The PDK used here is ASAP7 with modified .lib files: the timing, capacitance and power values were changed, while the .lef, .gds and wire RC files are unchanged. All results below are for the modified .lib, and differ from what the original PDK gives.

$ cat config.mk
export PLATFORM = asap7
export DESIGN_NAME = pc_sequencer
export DESIGN_NICKNAME = d
export VERILOG_FILES = /design/src/rtl/pc_sequencer.sv
export SDC_FILE = /design/constraint.sdc
export NUM_CORES = 1
export LEC_CHECK = 0
export BUFFER_PORTS_ARGS = -buffer_cell BUFx2_ASAP7_75t_R
export CORE_MARGIN = 1.2
export CORE_UTILIZATION = 46
export CORNER = TC
export DETAILED_ROUTE_END_ITERATION = 12
export PLACE_DENSITY = 0.75
export SYNTH_ARGS = -nofsm -noshare
export SYNTH_HDL_FRONTEND = slang
export SYNTH_SLANG_ARGS = --single-unit
export TC_NLDM_LIB_FILES = /design/modified/asap7sc7p5t_AO_RVT_TT_nldm_211120.lib /design/modified/asap7sc7p5t_INVBUF_RVT_TT_nldm_220122.lib /design/modified/asap7sc7p5t_OA_RVT_TT_nldm_211120.lib /design/modified/asap7sc7p5t_SIMPLE_RVT_TT_nldm_211120.lib /design/modified/asap7sc7p5t_SEQ_RVT_TT_nldm_220123.lib
$ cat constraint.sdc
# times in ps, capacitances in fF
create_clock -name Clk -period 1570 [get_ports Clk]
set_input_delay 157 -clock Clk [delete_from_list [all_inputs] [get_ports Clk]]
set_output_delay 157 -clock Clk [all_outputs]
set_load 1 [all_outputs]
$ cat src/rtl/pc_sequencer.sv
// Program-counter controller: owns the PC, runs the Start/Done handshake,
// resolves branches through the external target lookup table and keeps perf counters.
//
// state | meaning
// IDLE  | after reset, waiting for Start; PC and counters hold
// RUN   | program executing; one instruction per non-stalled cycle
// DONE  | program ended by halt or PC overrun; Done high until next Start
module pc_sequencer #(
  parameter int PC_W     = 10,
  parameter int LUT_AW   = 5,
  parameter int START_PC = 0,
  parameter int CNT_W    = 16
) (
  input  logic              Clk,
  input  logic              Reset_n,
  input  logic              Start,
  input  logic [PC_W-1:0]   StartAddr,
  input  logic              Stall,
  input  logic              BranchReq,
  input  logic              BranchCond,
  input  logic [LUT_AW-1:0] BranchPtr,
  output logic [LUT_AW-1:0] LutAddr,
  input  logic [PC_W-1:0]   LutTarget,
  input  logic              HaltReq,
  output logic [PC_W-1:0]   ProgCtr,
  output logic              FetchEn,
  output logic              Busy,
  output logic              Done,
  output logic              Overrun,
  output logic [CNT_W-1:0]  CycleCnt,
  output logic [CNT_W-1:0]  InstCnt
);

  typedef enum logic [1:0] {
    S_IDLE = 2'd0,
    S_RUN  = 2'd1,
    S_DONE = 2'd2
  } state_t;

  localparam logic [PC_W-1:0]  PC_RST  = PC_W'(START_PC);
  localparam logic [PC_W-1:0]  PC_MAX  = '1;
  localparam logic [CNT_W-1:0] CNT_MAX = '1;

  state_t state;

  // The lookup table is combinational, so a branch resolves in the same cycle.
  assign LutAddr = BranchPtr;
  assign FetchEn = Busy && !Stall;

  always_ff @(posedge Clk or negedge Reset_n) begin
    if (!Reset_n) begin
      state    <= S_IDLE;
      ProgCtr  <= PC_RST;
      Busy     <= 1'b0;
      Done     <= 1'b0;
      Overrun  <= 1'b0;
      CycleCnt <= '0;
      InstCnt  <= '0;
    end else begin
      case (state)
        S_IDLE, S_DONE: begin
          if (Start) begin
            state    <= S_RUN;
            ProgCtr  <= StartAddr;
            Busy     <= 1'b1;
            Done     <= 1'b0;
            Overrun  <= 1'b0;
            CycleCnt <= '0;
            InstCnt  <= '0;
          end
        end
        S_RUN: begin
          if (CycleCnt != CNT_MAX) CycleCnt <= CycleCnt + CNT_W'(1);
          if (!Stall) begin
            if (InstCnt != CNT_MAX) InstCnt <= InstCnt + CNT_W'(1);
            if (HaltReq) begin
              state <= S_DONE;
              Busy  <= 1'b0;
              Done  <= 1'b1;
            end else if (BranchReq && BranchCond) begin
              ProgCtr <= LutTarget;
            end else if (ProgCtr == PC_MAX) begin
              // No wrap: the last instruction retires, then the program is aborted.
              Overrun <= 1'b1;
              state   <= S_DONE;
              Busy    <= 1'b0;
              Done    <= 1'b1;
            end else begin
              ProgCtr <= ProgCtr + PC_W'(1);
            end
          end
        end
        default: begin
          state <= S_IDLE;
          Busy  <= 1'b0;
          Done  <= 1'b0;
        end
      endcase
    end
  end

endmodule

$ cat asap7_excerpts/config.mk
# Excerpt of asap7/config.mk
# The design's config.mk overrides what is set with ?=.
export DONT_USE_CELLS          = *x1p*_ASAP7* *xp*_ASAP7*
export DONT_USE_CELLS          += SDF* ICG*
export IO_PLACER_H             ?= M4
export IO_PLACER_V             ?= M5
export MIN_ROUTING_LAYER       ?= M2
export MIN_CLK_ROUTING_LAYER   ?= M4
export MAX_ROUTING_LAYER       ?= M7
$ cat asap7_excerpts/tech.lef
# Excerpt of asap7/lef/asap7_tech_1x_201209.lef
LAYER M2
  TYPE ROUTING ;
  DIRECTION HORIZONTAL ;
  WIDTH 0.018 ;
  PITCH 0.045 0.036 ;
END M2
LAYER M3
  TYPE ROUTING ;
  DIRECTION VERTICAL ;
  PITCH 0.036 ;
  WIDTH 0.018 ;
END M3
LAYER M4
  TYPE ROUTING ;
  DIRECTION HORIZONTAL ;
  PITCH 0.048 ;
  WIDTH 0.024 ;
END M4
LAYER M5
  TYPE ROUTING ;
  DIRECTION VERTICAL ;
  PITCH 0.048 ;
  WIDTH 0.024 ;
END M5
LAYER M6
  TYPE ROUTING ;
  DIRECTION HORIZONTAL ;
  PITCH 0.064 ;
  WIDTH 0.032 ;
END M6
LAYER M7
  TYPE ROUTING ;
  DIRECTION VERTICAL ;
  PITCH 0.064 ;
  WIDTH 0.032 ;
  TYPE ROUTING ;
  DIRECTION VERTICAL ;
END M7
# Excerpt of asap7/lef/asap7sc7p5t_28_R_1x_220121a.lef
SITE asap7sc7p5t
  CLASS CORE ;
  SIZE 0.054 BY 0.270 ;
END asap7sc7p5t
$ cat asap7_excerpts/setRC.tcl
# Excerpt of asap7/setRC.tcl
# Resistance in kohm and capacitance in fF, per um of wire. Final timing uses extracted values instead.
set_layer_rc -layer M2 -resistance 4.62311E-02 -capacitance 1.84542E-01
set_layer_rc -layer M3 -resistance 3.63251E-02 -capacitance 1.53955E-01
set_layer_rc -layer M4 -resistance 2.03083E-02 -capacitance 1.89434E-01
set_layer_rc -layer M5 -resistance 1.93005E-02 -capacitance 1.71593E-01
set_layer_rc -layer M6 -resistance 1.18619E-02 -capacitance 1.76146E-01
set_layer_rc -layer M7 -resistance 1.25311E-02 -capacitance 1.47030E-01
set_wire_rc -signal -resistance 3.23151E-02 -capacitance 1.73323E-01
set_wire_rc -clock -resistance 5.13971E-02 -capacitance 1.44549E-01
$ cat asap7_excerpts/modified/cells.lib
/* modified .lib (not the original values) */
/* Excerpt of the modified library that the flow read. Cells: for some kinds of gate, the type with
   the most total area after synthesis of run 1. It also covers part of the worst setup path after
   layout of run 1. Delay tables are given for some arcs of that path, cut to the rows and columns
   near its slews and loads. Further tables are examples, with their first few index points only.
   Units and nominal conditions, the same in each file, are given once. Other cells, attributes and
   tables are omitted. */
/* /design/modified/asap7sc7p5t_AO_RVT_TT_nldm_211120.lib (modified) */
library (asap7sc7p5t_AO_RVT_TT_nldm_211120) {
  delay_model : table_lookup;
  capacitive_load_unit (1,ff);
  leakage_power_unit : "1pW";
  time_unit : "1ps";
  voltage_unit : "1V";
  nom_voltage : 0.7;
  lu_table_template (delay_template_7x7_x1) {
    variable_1 : input_net_transition;
    variable_2 : total_output_net_capacitance;
  }
  power_lut_template (power_template_7x7_x1) {
    variable_1 : input_transition_time;
    variable_2 : total_output_net_capacitance;
  }
  cell (AO21x1_ASAP7_75t_R) {
    area : 0.08748;
    leakage_power () {
      value : 74.0131;
    }
    pin (Y) {
      direction : output;
      function : "(A1 * A2) + (B)";
      timing () {
        related_pin : "A1";
        timing_sense : positive_unate;
        timing_type : combinational;
        cell_rise (delay_template_7x7_x1) {
          index_1 ("5, 10");
          index_2 ("0.72, 1.44, 2.88");
          values ( \
            "25.0745, 29.9959, 38.9388", \
            "26.7406, 31.6597, 40.5943" \
          );
        }
      }
      internal_power () {
        related_pin : "B";
        when : "(!A1 * !A2)";
        rise_power (power_template_7x7_x1) {
          index_1 ("5, 10, 20");
          index_2 ("0.72, 1.44, 2.88");
          values ( \
            "0.187994, 0.195534, 0.201708", \
            "0.180256, 0.187371, 0.193771", \
            "0.172675, 0.178671, 0.186748" \
          );
        }
      }
    }
    pin (A1) {
      direction : input;
      capacitance : 0.422579;
      rise_capacitance : 0.422579;
      fall_capacitance : 0.416084;
    }
    pin (A2) {
      direction : input;
      capacitance : 0.433215;
      rise_capacitance : 0.433215;
      fall_capacitance : 0.432904;
    }
    pin (B) {
      direction : input;
      capacitance : 0.43376;
      rise_capacitance : 0.429028;
      fall_capacitance : 0.43376;
    }
  }
}
/* /design/modified/asap7sc7p5t_INVBUF_RVT_TT_nldm_220122.lib (modified) */
library (asap7sc7p5t_INVBUF_RVT_TT_nldm_211120) {
  lu_table_template (delay_template_7x7_x1) {
    variable_1 : input_net_transition;
    variable_2 : total_output_net_capacitance;
  }
  power_lut_template (power_template_7x7_x1) {
    variable_1 : input_transition_time;
    variable_2 : total_output_net_capacitance;
  }
  cell (BUFx2_ASAP7_75t_R) {
    area : 0.0729;
    leakage_power () {
      value : 147.34;
    }
    pin (Y) {
      direction : output;
      function : "A";
      timing () {
        related_pin : "A";
        timing_sense : positive_unate;
        timing_type : combinational;
        cell_rise (delay_template_7x7_x1) {
          index_1 ("5, 10");
          index_2 ("1.44, 2.88");
          values ( \
            "19.71, 23.5689", \
            "21.7789, 25.5568" \
          );
        }
      }
    }
    pin (A) {
      direction : input;
      capacitance : 0.566336;
      rise_capacitance : 0.566336;
      fall_capacitance : 0.566284;
    }
  }
  cell (INVx1_ASAP7_75t_R) {
    area : 0.04374;
    leakage_power () {
      value : 41.4386;
    }
    pin (Y) {
      direction : output;
      function : "!A";
      timing () {
        related_pin : "A";
        timing_sense : negative_unate;
        timing_type : combinational;
        cell_rise (delay_template_7x7_x1) {
          index_1 ("40, 80, 160");
          index_2 ("5.76, 11.52");
          values ( \
            "63.939, 100.021", \
            "86.9114, 124.725", \
            "119.633, 169.76" \
          );
        }
      }
      internal_power () {
        related_pin : "A";
        rise_power (power_template_7x7_x1) {
          index_1 ("5, 10");
          index_2 ("0.72, 1.44");
          values ( \
            "0.145891, 0.149708", \
            "0.139484, 0.143086" \
          );
        }
      }
    }
    pin (A) {
      direction : input;
      capacitance : 0.700519;
      rise_capacitance : 0.700519;
      fall_capacitance : 0.700201;
    }
  }
}
/* /design/modified/asap7sc7p5t_OA_RVT_TT_nldm_211120.lib (modified) */
library (asap7sc7p5t_OA_RVT_TT_nldm_211120) {
  lu_table_template (delay_template_7x7_x1) {
    variable_1 : input_net_transition;
    variable_2 : total_output_net_capacitance;
  }
  cell (OA21x2_ASAP7_75t_R) {
    area : 0.10206;
    leakage_power () {
      value : 200.939;
    }
    pin (Y) {
      direction : output;
      function : "(A1 * B) + (A2 * B)";
      timing () {
        related_pin : "A1";
        timing_sense : positive_unate;
        timing_type : combinational;
        cell_rise (delay_template_7x7_x1) {
          index_1 ("5, 10, 20");
          index_2 ("1.44, 2.88, 5.76");
          values ( \
            "18.3004, 21.5, 27.0536", \
            "19.6199, 22.8174, 28.3641", \
            "22.4919, 25.6409, 31.1973" \
          );
        }
      }
    }
    pin (A1) {
      direction : input;
      capacitance : 0.560231;
      rise_capacitance : 0.552616;
      fall_capacitance : 0.560231;
    }
    pin (A2) {
      direction : input;
      capacitance : 0.59074;
      rise_capacitance : 0.589763;
      fall_capacitance : 0.59074;
    }
    pin (B) {
      direction : input;
      capacitance : 0.578381;
      rise_capacitance : 0.578381;
      fall_capacitance : 0.570762;
    }
  }
}
/* /design/modified/asap7sc7p5t_SIMPLE_RVT_TT_nldm_211120.lib (modified) */
library (asap7sc7p5t_SIMPLE_RVT_TT_nldm_211120) {
  lu_table_template (delay_template_7x7_x1) {
    variable_1 : input_net_transition;
    variable_2 : total_output_net_capacitance;
  }
  cell (AND3x1_ASAP7_75t_R) {
    area : 0.08748;
    leakage_power () {
      value : 63.4788;
    }
    pin (Y) {
      direction : output;
      function : "(A * B * C)";
      timing () {
        related_pin : "B";
        timing_sense : positive_unate;
        timing_type : combinational;
        cell_rise (delay_template_7x7_x1) {
          index_1 ("20, 40");
          index_2 ("0.72, 1.44");
          values ( \
            "40.8609, 46.6234", \
            "46.8965, 52.8564" \
          );
        }
      }
    }
    pin (A) {
      direction : input;
      capacitance : 0.465906;
      rise_capacitance : 0.465391;
      fall_capacitance : 0.465906;
    }
    pin (B) {
      direction : input;
      capacitance : 0.436882;
      rise_capacitance : 0.436882;
      fall_capacitance : 0.42747;
    }
    pin (C) {
      direction : input;
      capacitance : 0.436309;
      rise_capacitance : 0.436309;
      fall_capacitance : 0.426029;
    }
  }
  cell (AND5x1_ASAP7_75t_R) {
    area : 0.11664;
    pin (Y) {
      direction : output;
      function : "(A * B * C * D * E)";
      timing () {
        related_pin : "E";
        timing_sense : positive_unate;
        timing_type : combinational;
        cell_rise (delay_template_7x7_x1) {
          index_1 ("40, 80, 160, 320");
          index_2 ("5.76, 11.52, 23.04");
          values ( \
            "101.93, 138.437, 209.228", \
            "108.259, 144.844, 215.712", \
            "116.642, 153.592, 224.869", \
            "128.19, 165.594, 236.962" \
          );
        }
      }
    }
    pin (A) {
      direction : input;
      capacitance : 0.407209;
      rise_capacitance : 0.405699;
      fall_capacitance : 0.407209;
    }
    pin (B) {
      direction : input;
      capacitance : 0.369453;
      rise_capacitance : 0.369453;
      fall_capacitance : 0.361014;
    }
    pin (C) {
      direction : input;
      capacitance : 0.36872;
      rise_capacitance : 0.36872;
      fall_capacitance : 0.35936;
    }
    pin (D) {
      direction : input;
      capacitance : 0.369857;
      rise_capacitance : 0.369857;
      fall_capacitance : 0.359661;
    }
    pin (E) {
      direction : input;
      capacitance : 0.398969;
      rise_capacitance : 0.398969;
      fall_capacitance : 0.387981;
    }
  }
  cell (NAND2x1_ASAP7_75t_R) {
    area : 0.08748;
    leakage_power () {
      value : 60.2154;
    }
    pin (Y) {
      direction : output;
      function : "(!A) + (!B)";
      timing () {
        related_pin : "A";
        timing_sense : negative_unate;
        timing_type : combinational;
        cell_rise (delay_template_7x7_x1) {
          index_1 ("5, 10");
          index_2 ("0.72, 1.44, 2.88");
          values ( \
            "11.2073, 14.4086, 20.6526", \
            "13.0599, 16.3663, 22.5895" \
          );
        }
      }
    }
    pin (A) {
      direction : input;
      capacitance : 0.831754;
      rise_capacitance : 0.831754;
      fall_capacitance : 0.801336;
    }
    pin (B) {
      direction : input;
      capacitance : 0.831878;
      rise_capacitance : 0.830628;
      fall_capacitance : 0.831878;
    }
  }
  cell (NOR2x1_ASAP7_75t_R) {
    area : 0.08748;
    leakage_power () {
      value : 50.8789;
    }
    pin (Y) {
      direction : output;
      function : "(!A * !B)";
      timing () {
        related_pin : "A";
        timing_sense : negative_unate;
        timing_type : combinational;
        cell_rise (delay_template_7x7_x1) {
          index_1 ("5, 10");
          index_2 ("0.72, 1.44");
          values ( \
            "9.21118, 11.9957", \
            "10.7035, 13.51" \
          );
        }
      }
    }
    pin (A) {
      direction : input;
      capacitance : 0.791074;
      rise_capacitance : 0.761357;
      fall_capacitance : 0.791074;
    }
    pin (B) {
      direction : input;
      capacitance : 0.803572;
      rise_capacitance : 0.803572;
      fall_capacitance : 0.801621;
    }
  }
  cell (OR3x1_ASAP7_75t_R) {
    area : 0.08748;
    leakage_power () {
      value : 117.556;
    }
    pin (Y) {
      direction : output;
      function : "(A) + (B) + (C)";
      timing () {
        related_pin : "C";
        timing_sense : positive_unate;
        timing_type : combinational;
        cell_rise (delay_template_7x7_x1) {
          index_1 ("40, 80, 160, 320");
          index_2 ("0.72, 1.44, 2.88");
          values ( \
            "37.832, 42.8592, 52.3258", \
            "47.488, 52.5808, 61.875", \
            "59.9619, 65.3078, 74.7786", \
            "75.1618, 81.0341, 90.8387" \
          );
        }
      }
    }
    pin (A) {
      direction : input;
      capacitance : 0.579679;
      rise_capacitance : 0.579679;
      fall_capacitance : 0.577624;
    }
    pin (B) {
      direction : input;
      capacitance : 0.542001;
      rise_capacitance : 0.530908;
      fall_capacitance : 0.542001;
    }
    pin (C) {
      direction : input;
      capacitance : 0.542281;
      rise_capacitance : 0.530154;
      fall_capacitance : 0.542281;
    }
  }
  cell (TIEHIx1_ASAP7_75t_R) {
    area : 0.04374;
    leakage_power () {
      value : 0.666393;
    }
    pin (H) {
      direction : output;
      function : "1";
    }
  }
  cell (XNOR2x2_ASAP7_75t_R) {
    area : 0.16038;
    leakage_power () {
      value : 222.345;
    }
    pin (Y) {
      direction : output;
      function : "(A * B) + (!A * !B)";
      timing () {
        related_pin : "A";
        timing_sense : positive_unate;
        timing_type : combinational;
        when : "B";
        cell_rise (delay_template_7x7_x1) {
          index_1 ("5, 10");
          index_2 ("1.44, 2.88");
          values ( \
            "24.802, 28.9877", \
            "26.1096, 30.2948" \
          );
        }
      }
    }
    pin (A) {
      direction : input;
      capacitance : 0.739218;
      rise_capacitance : 0.735979;
      fall_capacitance : 0.739218;
    }
    pin (B) {
      direction : input;
      capacitance : 0.714664;
      rise_capacitance : 0.714664;
      fall_capacitance : 0.635185;
    }
  }
}
/* /design/modified/asap7sc7p5t_SEQ_RVT_TT_nldm_220123.lib (modified) */
library (asap7sc7p5t_SEQ_RVT_TT_nldm_220123) {
  lu_table_template (delay_template_7x7) {
    variable_1 : input_net_transition;
    variable_2 : total_output_net_capacitance;
  }
  power_lut_template (passive_power_template_7x1) {
    variable_1 : input_transition_time;
  }
  cell (DFFASRHQNx1_ASAP7_75t_R) {
    area : 0.37908;
    leakage_power () {
      value : 302.983;
    }
    pin (QN) {
      direction : output;
      function : "IQN";
      timing () {
        related_pin : "CLK";
        timing_sense : non_unate;
        timing_type : rising_edge;
        cell_fall (delay_template_7x7) {
          index_1 ("40, 80, 160");
          index_2 ("5.76, 11.52");
          values ( \
            "144.427, 178.613", \
            "157.422, 191.613", \
            "175.134, 209.296" \
          );
        }
      }
    }
    pin (CLK) {
      direction : input;
      capacitance : 0.388835;
      rise_capacitance : 0.388835;
      fall_capacitance : 0.387321;
      internal_power () {
        when : "(!D * !RESETN * !SETN * !QN)";
        rise_power (passive_power_template_7x1) {
          index_1 ("5, 10, 20");
          values ( \
            "0.301726, 0.298442, 0.292928" \
          );
        }
      }
    }
    pin (D) {
      direction : input;
      capacitance : 0.47181;
      rise_capacitance : 0.47181;
      fall_capacitance : 0.469354;
    }
    pin (RESETN) {
      direction : input;
      capacitance : 0.621424;
      rise_capacitance : 0.621424;
      fall_capacitance : 0.619352;
    }
    pin (SETN) {
      direction : input;
      capacitance : 0.906738;
      rise_capacitance : 0.904882;
      fall_capacitance : 0.906738;
    }
    ff (IQN,IQNN) {
      clear : "!SETN";
      clocked_on : "CLK";
      next_state : "!D";
      preset : "!RESETN";
    }
  }
}
Results with the modified .lib:
# After elaboration in Yosys (flattened, before gate mapping)
# Cells that the tools add are included.
# Widths: inputs -> output; s select.
# word_totals
rom_bits	0
register_bits	47
n_memories	0
ramBits	0
wordCells	69
latchBits	0
# op_classes
shift	0
bitwise_logic	0
n_reduce_logical	11
n_eq_ne	15
n_mul	0
div	0
n_lt_le_gt_ge	0
n_addsub	3
muxes	33
# op_table
operator	count
$mux 16	4
$pmux 16 s2	2
$mux 10	5
$add 16x1->16 const B	2
$ne 16x16->1 const B	2
$pmux 10 s2	1
$ne 2x2->1 const B	7
$mux 1	12
$add 10x1->10 const B	1
$eq 10x10->1 const B	1
$mux 2	5
$ne 3x3->1 const B	3
$reduce_and 4->1	2
$pmux 1 s2	3
$reduce_and 6->1	1
$reduce_and 5->1	1
$pmux 2 s2	1
$reduce_and 3->1	1
$eq 2x1->1 const B	1
$eq 2x2->1 const B	1
$logic_and 1x1->1	2
$logic_not 2->1	1
$reduce_bool 2->1	1
$reduce_or 2->1	1
$logic_not 1->1	1

# Logic depth before layout (Yosys ltp)
# Gate-level depths: netlist of run 1.
# depth
depth_word	6
ltp_mapped	9
depth_no_buf	5

# Least setup slack after synthesis of run 1
# OpenSTA, ideal clock, no wires.
# synth_path
kind	reg2reg
startpoint	register CycleCnt[4]
endpoint	register CycleCnt[8]
setup_ps	12.5
stages_incl_launch_ff	7
slack_ps	1026.5
required_time_ps	1557.5
arrival_ps	531.0
n_path_buf	1
path_cell_list	DFFASRHQNx1 > OR5x1 > OR5x1 > OR5x1 > AND5x1 > AO21x1 > BUFx3
# synth_between
elab_chain_len	3
# synth_lines
item	line_no	rtl
from (decl)	30	output logic [CNT_W-1:0] CycleCnt,
from (signal assigned)	73	if (CycleCnt != CNT_MAX) CycleCnt <= CycleCnt + CNT_W'(1);
$add 16x1->16 / $ne 16x16->1 (equally long branches)	73	
$mux 16 / $ne 2x2->1 (equally long branches)	n/a	
$pmux 16 s2 / $reduce_and 3->1 (equally long branches)	n/a	
# Parallel ways exist; a longest one is shown, timed or not. The select of a mux whose other input is x is not followed.
# A chain may end at the register's enable or synchronous reset.

# Final worst setup path of run 1
# layout_path
startpoint	register state[0]
endpoint	register CycleCnt[10]
# layout_between
elab_chain_len	4
# layout_lines
item	line_no	rtl
from (decl)	44	state_t state;
from (signal assigned)	52	state <= S_IDLE;
from (signal assigned)	63	state <= S_RUN;
from (signal assigned)	77	state <= S_DONE;
$eq 2x2->1 / $logic_not 2->1 (equally long branches)	60	case (state)
$reduce_or 2->1	60	
$ne 2x2->1 (no source line) / $reduce_bool 2->1 (equally long branches)	n/a	
$reduce_and 3->1 (no source line)	n/a	
# Parallel ways exist; a longest one is shown, timed or not.

# Cells and area after synthesis of run 1, for the excerpt's cell types
# synth_cell_usage
lib_cell	count	total_area_um2
DFFASRHQNx1	45	17.059
AO21x1	28	2.449
INVx1	46	2.012
BUFx2	26	1.895
OR3x1	20	1.750
OA21x2	17	1.735
XNOR2x2	9	1.443
AND3x1	15	1.312
NAND2x1	14	1.225
NOR2x1	8	0.700
AND5x1	5	0.583
TIEHIx1	1	0.044
other types (18)	87	10.541
all cells	321	42.749

# Worst setup path after layout of run 1, arc by arc
# Loads are pin plus wire capacitance. Wire resistance can move a delay away from a plain table lookup.
# layout_path_start
kind	reg2reg
launch_clock_arrival_ps	62.4
# layout_arcs
lib_cell	pins	edges	input_wire_delay_ps	in_slew_ps	fanout	load_cap_fF	cell_delay_ps	t_out_ps
DFFASRHQNx1	CLK->QN	rise->fall	0.0	41.7	9	6.48	149.0	211.4
INVx1	A->Y	fall->rise	0.5	99.1	11	7.36	105.8	317.6
AND5x1	E->Y	rise->rise	0.4	136.6	3	1.79	88.8	406.7
AND5x1	E->Y	rise->rise	0.0	41.8	10	8.45	118.5	525.2
OR3x1	C->Y	rise->rise	0.5	133.0	2	1.33	60.2	585.9
AND3x1	B->Y	rise->rise	0.1	27.2	1	0.54	41.6	627.5
# layout_path_end
arrival_ps	627.6
required_time_ps	1604.5
slack_ps	976.9

Results with the modified .lib:
==> results of run 1 <==
## flip-flops by register name, summed over array words and instances (netlist names)
register	cells
state	1
Done	1
ProgCtr	10
CycleCnt	16
Overrun	1
InstCnt	16
## cells in the mapped netlist
master       number
NOR3x1            3
OA211x2           9
BUFx2            26
DFFASRHQNx1      45
OR5x1             6
OR3x1            20
AO22x1            4
AOI21x1           4
OR4x1            16
TIEHIx1           1
AO221x1           2
AND5x1            5
AND3x1           15
OA21x2           17
BUFx3             1
AO31x2            2
AO211x2           1
AND2x2           13
NAND2x1          14
OAI22x1           1
AO21x1           28
AOI211x1          3
OA22x2            2
INVx1            46
AO32x1            5
NOR2x1            8
OA31x2            2
AND4x1            2
XNOR2x2           9
OAI21x1          11
## report_power, final
part           total (mW)  switching (mW)  internal [mW]
sequential         0.0473         0.00933         0.0379
clock              0.0160         0.00958        0.00638
combinational      0.0792          0.0309         0.0482
## layer usage
metal | routed length [um] | track usage (%) | vias up
M1 | - | - | 1271
M5 | 30 | 1.979 | 2
M7 | 0 | 0 | -
M6 | 0 | 0.04259 | 0
M3 | 437 | 15.00 | 232
M4 | 109 | 3.191 | 41
M2 | 325 | 16.62 | 1835
## through the flow
step / instances / utilization, % / total power, mW
3_5_place_dp: 480 / 55.33 / 0.1273
6_report: 488 / 56.08 / 0.1424
4_1_cts: 488 / 56.08 / 0.1431
3_3_place_gp: 480 / 55.33 / 0.1266
2_1_floorplan: 365 / - / 0.1188
5_1_grt: 488 / 56.08 / 0.1480
## cell families after synthesis
group,Yosys count
and+or+nand+nor,102
AOI/OAI and AO/OA,91
buffers and inverters,73
DFF,45
xor gates and xnor gates,9
other,1
## final cells by class
class / instances / area (um2)
inverter: 46 / 2.012
fill: 532 / 39.67
tie: 45 / 1.968
multi-input combinational: 202 / 21.65
clock buffer: 8 / 0.6707
timing repair buffer: 72 / 5.249
tap: 70 / 2.041
sequential: 45 / 17.06
## worst max path at each step
| stage | start | cells after the start | endpoint | slack (ps) |
|---|---|---|---|---|
| after CTS | state[0] | 5 | CycleCnt[10] | 981 |
| after floorplan | CycleCnt[4] | 6 | CycleCnt[8] | 1027 |
| after global placement | state[0] | 5 | CycleCnt[10] | 995 |
| after detailed placement | state[0] | 5 | CycleCnt[10] | 987 |
| final | state[0] | 5 | CycleCnt[10] | 977 |
| after global routing | state[0] | 5 | CycleCnt[10] | 956 |
==> flow_metrics.tcl, run 1 <==
set metrics [dict create \
    status "finished, final reports clean" \
    hp-start "Overrun" \
    syn_area_um2 42.75 \
    max_freq_mhz 1686 \
    worstPathBufferInverterCount 1 \
    hold-path-endpoint "Overrun" \
    cts_tree "done" \
    die_area_um2 145.0 \
    core_area_um2 90.32 \
    crit_fanout 11 \
    p_leak_nw 33.29 \
    finalCritPeriodShare_pct 37.78 \
    hold_class "flop to flop" \
    vias 3381 \
    grt_max_degree 46 \
    drc 0 \
    max_cap_violations 0 \
    die_h_um 12.04 \
    ys_seq_area_share_pct 39.90 \
    h-tree-depth 2 \
    cp.required_ps 1604 \
    vdd_drop_max_mv 0.7141 \
    crit_path_top_delay_cell "DFFASRHQNx1" \
    worstSkewPairLatency_ps 63 \
    place_hpwl_um 689 \
    syn2layout_area_growth_pct 18.48 \
    die_x_um 12.04 \
    reg2reg_depth 5 \
    rr_startpoint "state[0]" \
    ys_ff_latch 45 \
    cts_buffers 5 \
    mostFrequentLayoutCells "BUFx2 (78), INVx1 (46), DFFASRHQNx1 (45), TIEHIx1 (45), AO21x1 (28)" \
    ctsLongestPathBuffers 2 \
    maxSlewViolCount 0 \
    critPathMaxStageDelay_ps 149 \
    syn_inst 321 \
    rsz0062_at_grt "no" \
    final_common_cell "BUFx2" \
    clkTransAtPathRegs_ps 42 \
    ctsRootBufferMaster "BUFx2" \
    grt_use_total_pct 7.540 \
    start_util_pct 47.33 \
    numPortBuffers 72 \
    cpLargestDelayFamily "simple AND/OR/NAND/NOR gates" \
    dr.pass1.iters 5 \
    cts.repair.resized 0 \
    reg2reg_slack_ps 977 \
    cts.sinks 45 \
    yosysTopAreaCell "DFFASRHQNx1" \
    ios 83 \
    design_area_um2 50.65 \
    synth_cell_types 30 \
    synth_xor_area_share_pct 3.377 \
    place_congestion 0.5609 \
    routed_wl_um 903 \
    cts_hold_buf 0 \
    globalRouteOverflowTotal 0 \
    syn_avg_cell_area_um2 0.1332 \
    cp_common_cell "AND5x1" \
    post_dp_cell_area_um2 49.98 \
    r2r_end "CycleCnt[10]" \
    worst_pin_slew_ps 201.1 \
    synth_comb_area_leader "compound AO/OA/AOI/OAI gates" \
    hold_depth 1 \
    grt_pass1_vias 3117 \
    p_per_area_nw_per_um2 2812 \
    synth_top_area_share_pct 39.90 \
    setup_ws_ps 976.9 \
    tns_ps 0 \
    nets 449 \
    yosysWarningCount 1 \
    cts_setup_buffers 0 \
    n_antenna_cell 0 \
    fp-row-count 35 \
    crit_arrival_ps 628 \
    grt_pass1_wl_um 1483 \
    cp-end-kind "flop" \
    drive_gt1_share_pct 32.30 \
    start_kind "flop" \
    ys_top_cells_by_area "DFFASRHQNx1 (40%), AO21x1 (5.7%), INVx1 (4.7%)" \
    path_class "flop to flop" \
    vias_per_cell 6.928 \
    synth-simple-area-share_pct 22.75 \
    hold_viol 0 \
    crit_chain "INVx1 -> AND5x1 -> AND5x1 -> OR3x1 -> AND3x1" \
    synth-compound-area-share_pct 24.52 \
    fin_skew_ps 6.135 \
    max_slew_margin_pct 37.15 \
    wire_per_inst_um 1.850 \
    finalSetupViolations 0 \
    ant_nets 0 \
    synth_fa_ha_area_share_pct 0 \
    fin_crit_ps 593.1 \
    drt_iter0_markers 70 \
    dpl_worst_slack_ps 986.9 \
    holdWs_ps 90.40 \
]
No activity file was read; power rests on OpenSTA's default activity.
==> run 2: changes to the inputs <==
==> constraint.sdc (replaced) <==
# times in ps, capacitances in fF
create_clock -name Clk -period 580 [get_ports Clk]
set_input_delay 58 -clock Clk [delete_from_list [all_inputs] [get_ports Clk]]
set_output_delay 58 -clock Clk [all_outputs]
set_load 1 [all_outputs]
Results with the modified .lib:
==> flow_metrics.tcl, run 2 (synthesis results as in run 1) <==
set metrics [dict create \
    worstSkewPairLatency_ps 63 \
    grt_pass1_wl_um 1523 \
    p_int_mw 0.2560 \
    hold_class "input port to async pin" \
    die_h_um 12.04 \
    max_cap_violations 0 \
    fin_crit_ps 540.4 \
    clkTransAtPathRegs_ps 41 \
    crit_fanout 5 \
    max_slew_margin_pct 36.93 \
    drive_gt1_share_pct 33.57 \
    wl_m4_um 101 \
    grt_use_total_pct 7.727 \
    rsz0062_at_grt "no" \
    fin_cells 496 \
    m3WireLength_um 450 \
    switching_power_mw 0.1377 \
    post_dp_cell_area_um2 50.68 \
    mostFrequentLayoutCells "BUFx2 (78), INVx1 (46), DFFASRHQNx1 (45), TIEHIx1 (45), AO21x1 (28)" \
    cts_tree "done" \
    cts_hold_buf 0 \
    cts_setup_buffers 0 \
    worst_pin_slew_ps 201.8 \
    p_per_area_nw_per_um2 7669 \
    critPathLaunch "CycleCnt[3]" \
    reg_top3 "CycleCnt: 16 flops, InstCnt: 16 flops, ProgCtr: 10 flops" \
    grt_max_degree 46 \
    nets 457 \
    vias 3363 \
    cts.repair.resized 0 \
    routed_wl_um 931 \
    drt_iter0_markers 81 \
    p_leak_nw 34.53 \
    start_util_pct 47.33 \
    cts.sinks 45 \
    ant_nets 0 \
    crit_arrival_ps 574 \
    path_class "flop to flop" \
    fin_skew_ps 5.794 \
    place_congestion 0.5632 \
    finalCritPeriodShare_pct 93.16 \
    status "finished, final reports clean" \
    numPortBuffers 72 \
    power_frac_comb_pct 57.6 \
    vias_per_cell 6.780 \
    die_area_um2 145.0 \
    place_hpwl_um 704.4 \
    n_antenna_cell 0 \
    p_clk_share_pct 11.0 \
    core_area_um2 90.32 \
    die_x_um 12.04 \
    cp.required_ps 614 \
    globalRouteOverflowTotal 0 \
    drc 0 \
    vdd_drop_max_mv 2.075 \
    maxSlewViolCount 0 \
    wire_per_inst_um 1.877 \
    hold_viol 0 \
    syn2layout_area_growth_pct 20.12 \
    rr_startpoint "CycleCnt[3]" \
    start_kind "flop" \
    cp-end-kind "flop" \
    h-tree-depth 2 \
    ctsRootBufferMaster "BUFx2" \
    switching_share_pct 34.97 \
    max_freq_mhz 1851 \
    tns_ps 0 \
    wl_m2_um 346 \
    seqPwrFrac_pct 31.4 \
    grt_pass1_vias 3205 \
    design_area_um2 51.35 \
    ctsLongestPathBuffers 2 \
    ios 83 \
    final_common_cell "BUFx2" \
    fp-row-count 35 \
    finalSetupViolations 0 \
    cts_buffers 5 \
    numPlacedInstances 488 \
    dr.pass1.iters 4 \
]
[run 2: cell count changes in the layout (fill, tap and decap cells not counted)]
cell,previous run,this run
BUFx3,0,8
[run 2: layout make-up]
| cell class | count | area [um2] |
|---|---|---|
| multi-input cells | 202 | 21.65 |
| inverters | 46 | 2.012 |
| fillers | 511 | 38.97 |
| well taps | 70 | 2.041 |
| clock buffers | 8 | 0.6707 |
| tie cells | 45 | 1.968 |
| repair buffers | 80 | 5.949 |
| flip-flops and latches | 45 | 17.06 |
[run 2: worst paths after layout]
kind,to,slack (ps),cells after the start
max reg2reg,CycleCnt[11],40,5
max,CycleCnt[11],40,5
min in group Clk,ProgCtr[0],13,3
min reg2reg,Overrun,92,1
max in group asynchronous,ProgCtr[5],528,1
min,CycleCnt[9],3,1
[run 2: critical path, stage by stage (launching register included)]
cell and delay (ps):
DFFASRHQNx1 125, OR5x1 96, OR5x1 98, OR5x1 105, AO32x1 65, AOI21x1 22
[run 2: power by group through the flow]
stage	combinational (mW)	clock, mW	sequential (mW)
finish	0.227	0.0435	0.124
global route	0.237	0.0471	0.125
CTS	0.227	0.0445	0.123
detailed placement	0.227	0	0.126
global placement	0.225	0	0.126
floorplan	0.197	0	0.124
[run 2: metal layers]
layer,share of wire (%),GRT usage (%)
M2,37,17.36
M3,48,15.27
M6,0,0.04259
M7,0,0
M4,11,3.083
M5,3.4,2.007
[run 2: per-stage QoR]
stage	util [%]	worst slack, ps	hold slack (ps)	total power, mW
after CTS	56.85	42.00	2.970	0.3952
final	56.85	39.65	3.006	0.3938
after global routing	56.85	23.95	2.813	0.4092
after detailed placement	56.11	54.14	81.07	0.3527
after floorplan	-	36.51	24.56	0.3215
after global placement	56.11	60.59	80.81	0.3509
==> run 3: changes to the inputs <==
--- a/config.mk
+++ b/config.mk
@@ -10,7 +10,7 @@
 export CORE_UTILIZATION = 46
 export CORNER = TC
 export DETAILED_ROUTE_END_ITERATION = 12
-export PLACE_DENSITY = 0.75
+export PLACE_DENSITY = 0.71
 export SYNTH_ARGS = -nofsm -noshare
 export SYNTH_HDL_FRONTEND = slang
 export SYNTH_SLANG_ARGS = --single-unit
Results with the modified .lib:
==> flow_metrics.tcl, run 3 (synthesis results as in run 1) <==
set metrics [dict create \
    status "finished, final reports clean" \
    hold_viol 0 \
    nets 459 \
    cts.sinks 45 \
    globalRouteOverflowTotal 0 \
    ios 83 \
    p_per_area_nw_per_um2 7656 \
    max_slew_margin_pct 37.49 \
    cp.required_ps 619 \
    grt_use_total_pct 7.812 \
    cp-end-kind "flop" \
    vdd_drop_max_mv 1.750 \
    finalCritPeriodShare_pct 92.25 \
    nFillCells 528 \
    fin_skew_ps 7.946 \
    max_freq_mhz 1869 \
    tns_ps 0 \
    cts_hold_buf 1 \
    ctsRootBufferMaster "BUFx2" \
    drt_iter0_markers 96 \
    worst_pin_slew_ps 200.0 \
    ctsLongestPathBuffers 2 \
    drive_gt1_share_pct 33.88 \
    cts.repair.resized 0 \
    h-tree-depth 2 \
    wire_per_inst_um 1.867 \
    mostFrequentLayoutCells "BUFx2 (78), INVx1 (46), DFFASRHQNx1 (45), TIEHIx1 (45), AO21x1 (28)" \
    n_antenna_cell 0 \
    grt_max_degree 46 \
    grt_pass1_vias 3204 \
    maxSlewViolCount 0 \
    dr.pass1.iters 4 \
    reg2reg_depth 5 \
    numPortBuffers 72 \
    ff_latch_area_um2 17.06 \
    die_area_um2 145.0 \
    fp-row-count 35 \
    final_common_cell "BUFx2" \
    routed_wl_um 930 \
    multi_input_comb_area_um2 21.65 \
    die_h_um 12.04 \
    cts_tree "done" \
    syn2layout_area_growth_pct 20.43 \
    max_cap_violations 0 \
    place_congestion 0.5625 \
    core_area_um2 90.32 \
    critPathLaunch "CycleCnt[3]" \
    path_class "flop to flop" \
    vias_per_cell 6.753 \
    drc 0 \
    vias 3363 \
    fin_crit_ps 535.1 \
    finalSetupViolations 0 \
    cts_setup_buffers 0 \
    die_x_um 12.04 \
    crit_arrival_ps 574 \
    hold_class "input port to flop" \
    clkTransAtPathRegs_ps 43 \
    cts_buffers 5 \
    p_leak_nw 34.76 \
    rr_startpoint "CycleCnt[3]" \
    place_hpwl_um 705.5 \
    r2r_end "CycleCnt[11]" \
    worstSkewPairLatency_ps 66 \
    reg2reg_slack_ps 45 \
    reg_top3 "CycleCnt: 16 flops, InstCnt: 16 flops, ProgCtr: 10 flops" \
    endpoint "CycleCnt[11]" \
    utilization_pct 57.00 \
    grt_pass1_wl_um 1530 \
    crit_fanout 5 \
    start_kind "flop" \
    rsz0062_at_grt "no" \
    start_util_pct 47.33 \
    ant_nets 0 \
]
run 3: cell types whose count changed in the layout (fill, tap and decap cells not counted):
| cell | change |
|---|---|
| INVx4 | +1 |
| BUFx4f | -1 |
| INVx3 | +1 |
| BUFx3 | +1 |
run 3: worst min path at each step:
| stage | slack [ps] | depth (start not counted) | to | startpoint |
|---|---|---|---|---|
| 2_1_floorplan | 25 | 0 | CycleCnt[0] | Reset_n |
| 5_1_grt | 4 | 3 | ProgCtr[0] | StartAddr[0] |
| 3_5_place_dp | 83 | 1 | InstCnt[8] | Reset_n |
| 4_1_cts | 9 | 3 | ProgCtr[0] | StartAddr[0] |
| 6_report | 11 | 3 | ProgCtr[0] | StartAddr[0] |
| 3_3_place_gp | 81 | 1 | InstCnt[8] | Reset_n |
run 3: worst max-delay path: stages (launching register included):
cell         delay (ps)
DFFASRHQNx1         124
OR5x1                95
OR5x1                99
OR5x1               106
AO32x1               65
AOI21x1              22
run 3: per-layer routing:
metal	wire length, um	global-route usage, %	part of all wire (%)	vias up
M1	-	-	-	1291
M5	36	2.342	3.9	4
M6	0	0.08518	0	0
M4	104	2.704	11	43
M3	434	15.00	47	210
M2	354	18.15	38	1815
M7	0	0	0	-
run 3: per-stage QoR:
stage          hold slack [ps]  power, mW  setup slack [ps]  area, um2  instances
6_report                 11.35     0.3941             44.94      51.48        498
5_1_grt                  4.257     0.4098             23.88      51.48        498
4_1_cts                  8.663     0.3949             44.44      51.48        498
3_5_place_dp             82.50     0.3528             51.72      50.77        489
3_3_place_gp             80.88     0.3510             59.33      50.77        489
2_1_floorplan            24.56     0.3215             36.51      44.67        365
run 3: cell type report:
cell class              instances  share of cell area (%)
clock inverters                 2                  0.3115
multi-input cells             202                   42.06
clock buffers                   6                  0.9346
repair buffers                 82                   11.87
inverters                      46                   3.908
flip-flops and latches         45                   33.14
tie cells                      45                   3.823
well taps                      70                   3.965
run 3: power breakdown:
group / internal, mW / leakage [nW] / switching, mW
sequential: 0.103 / 7.21 / 0.0210
combinational: 0.136 / 26.9 / 0.0910
clock: 0.0142 / 0.661 / 0.0290
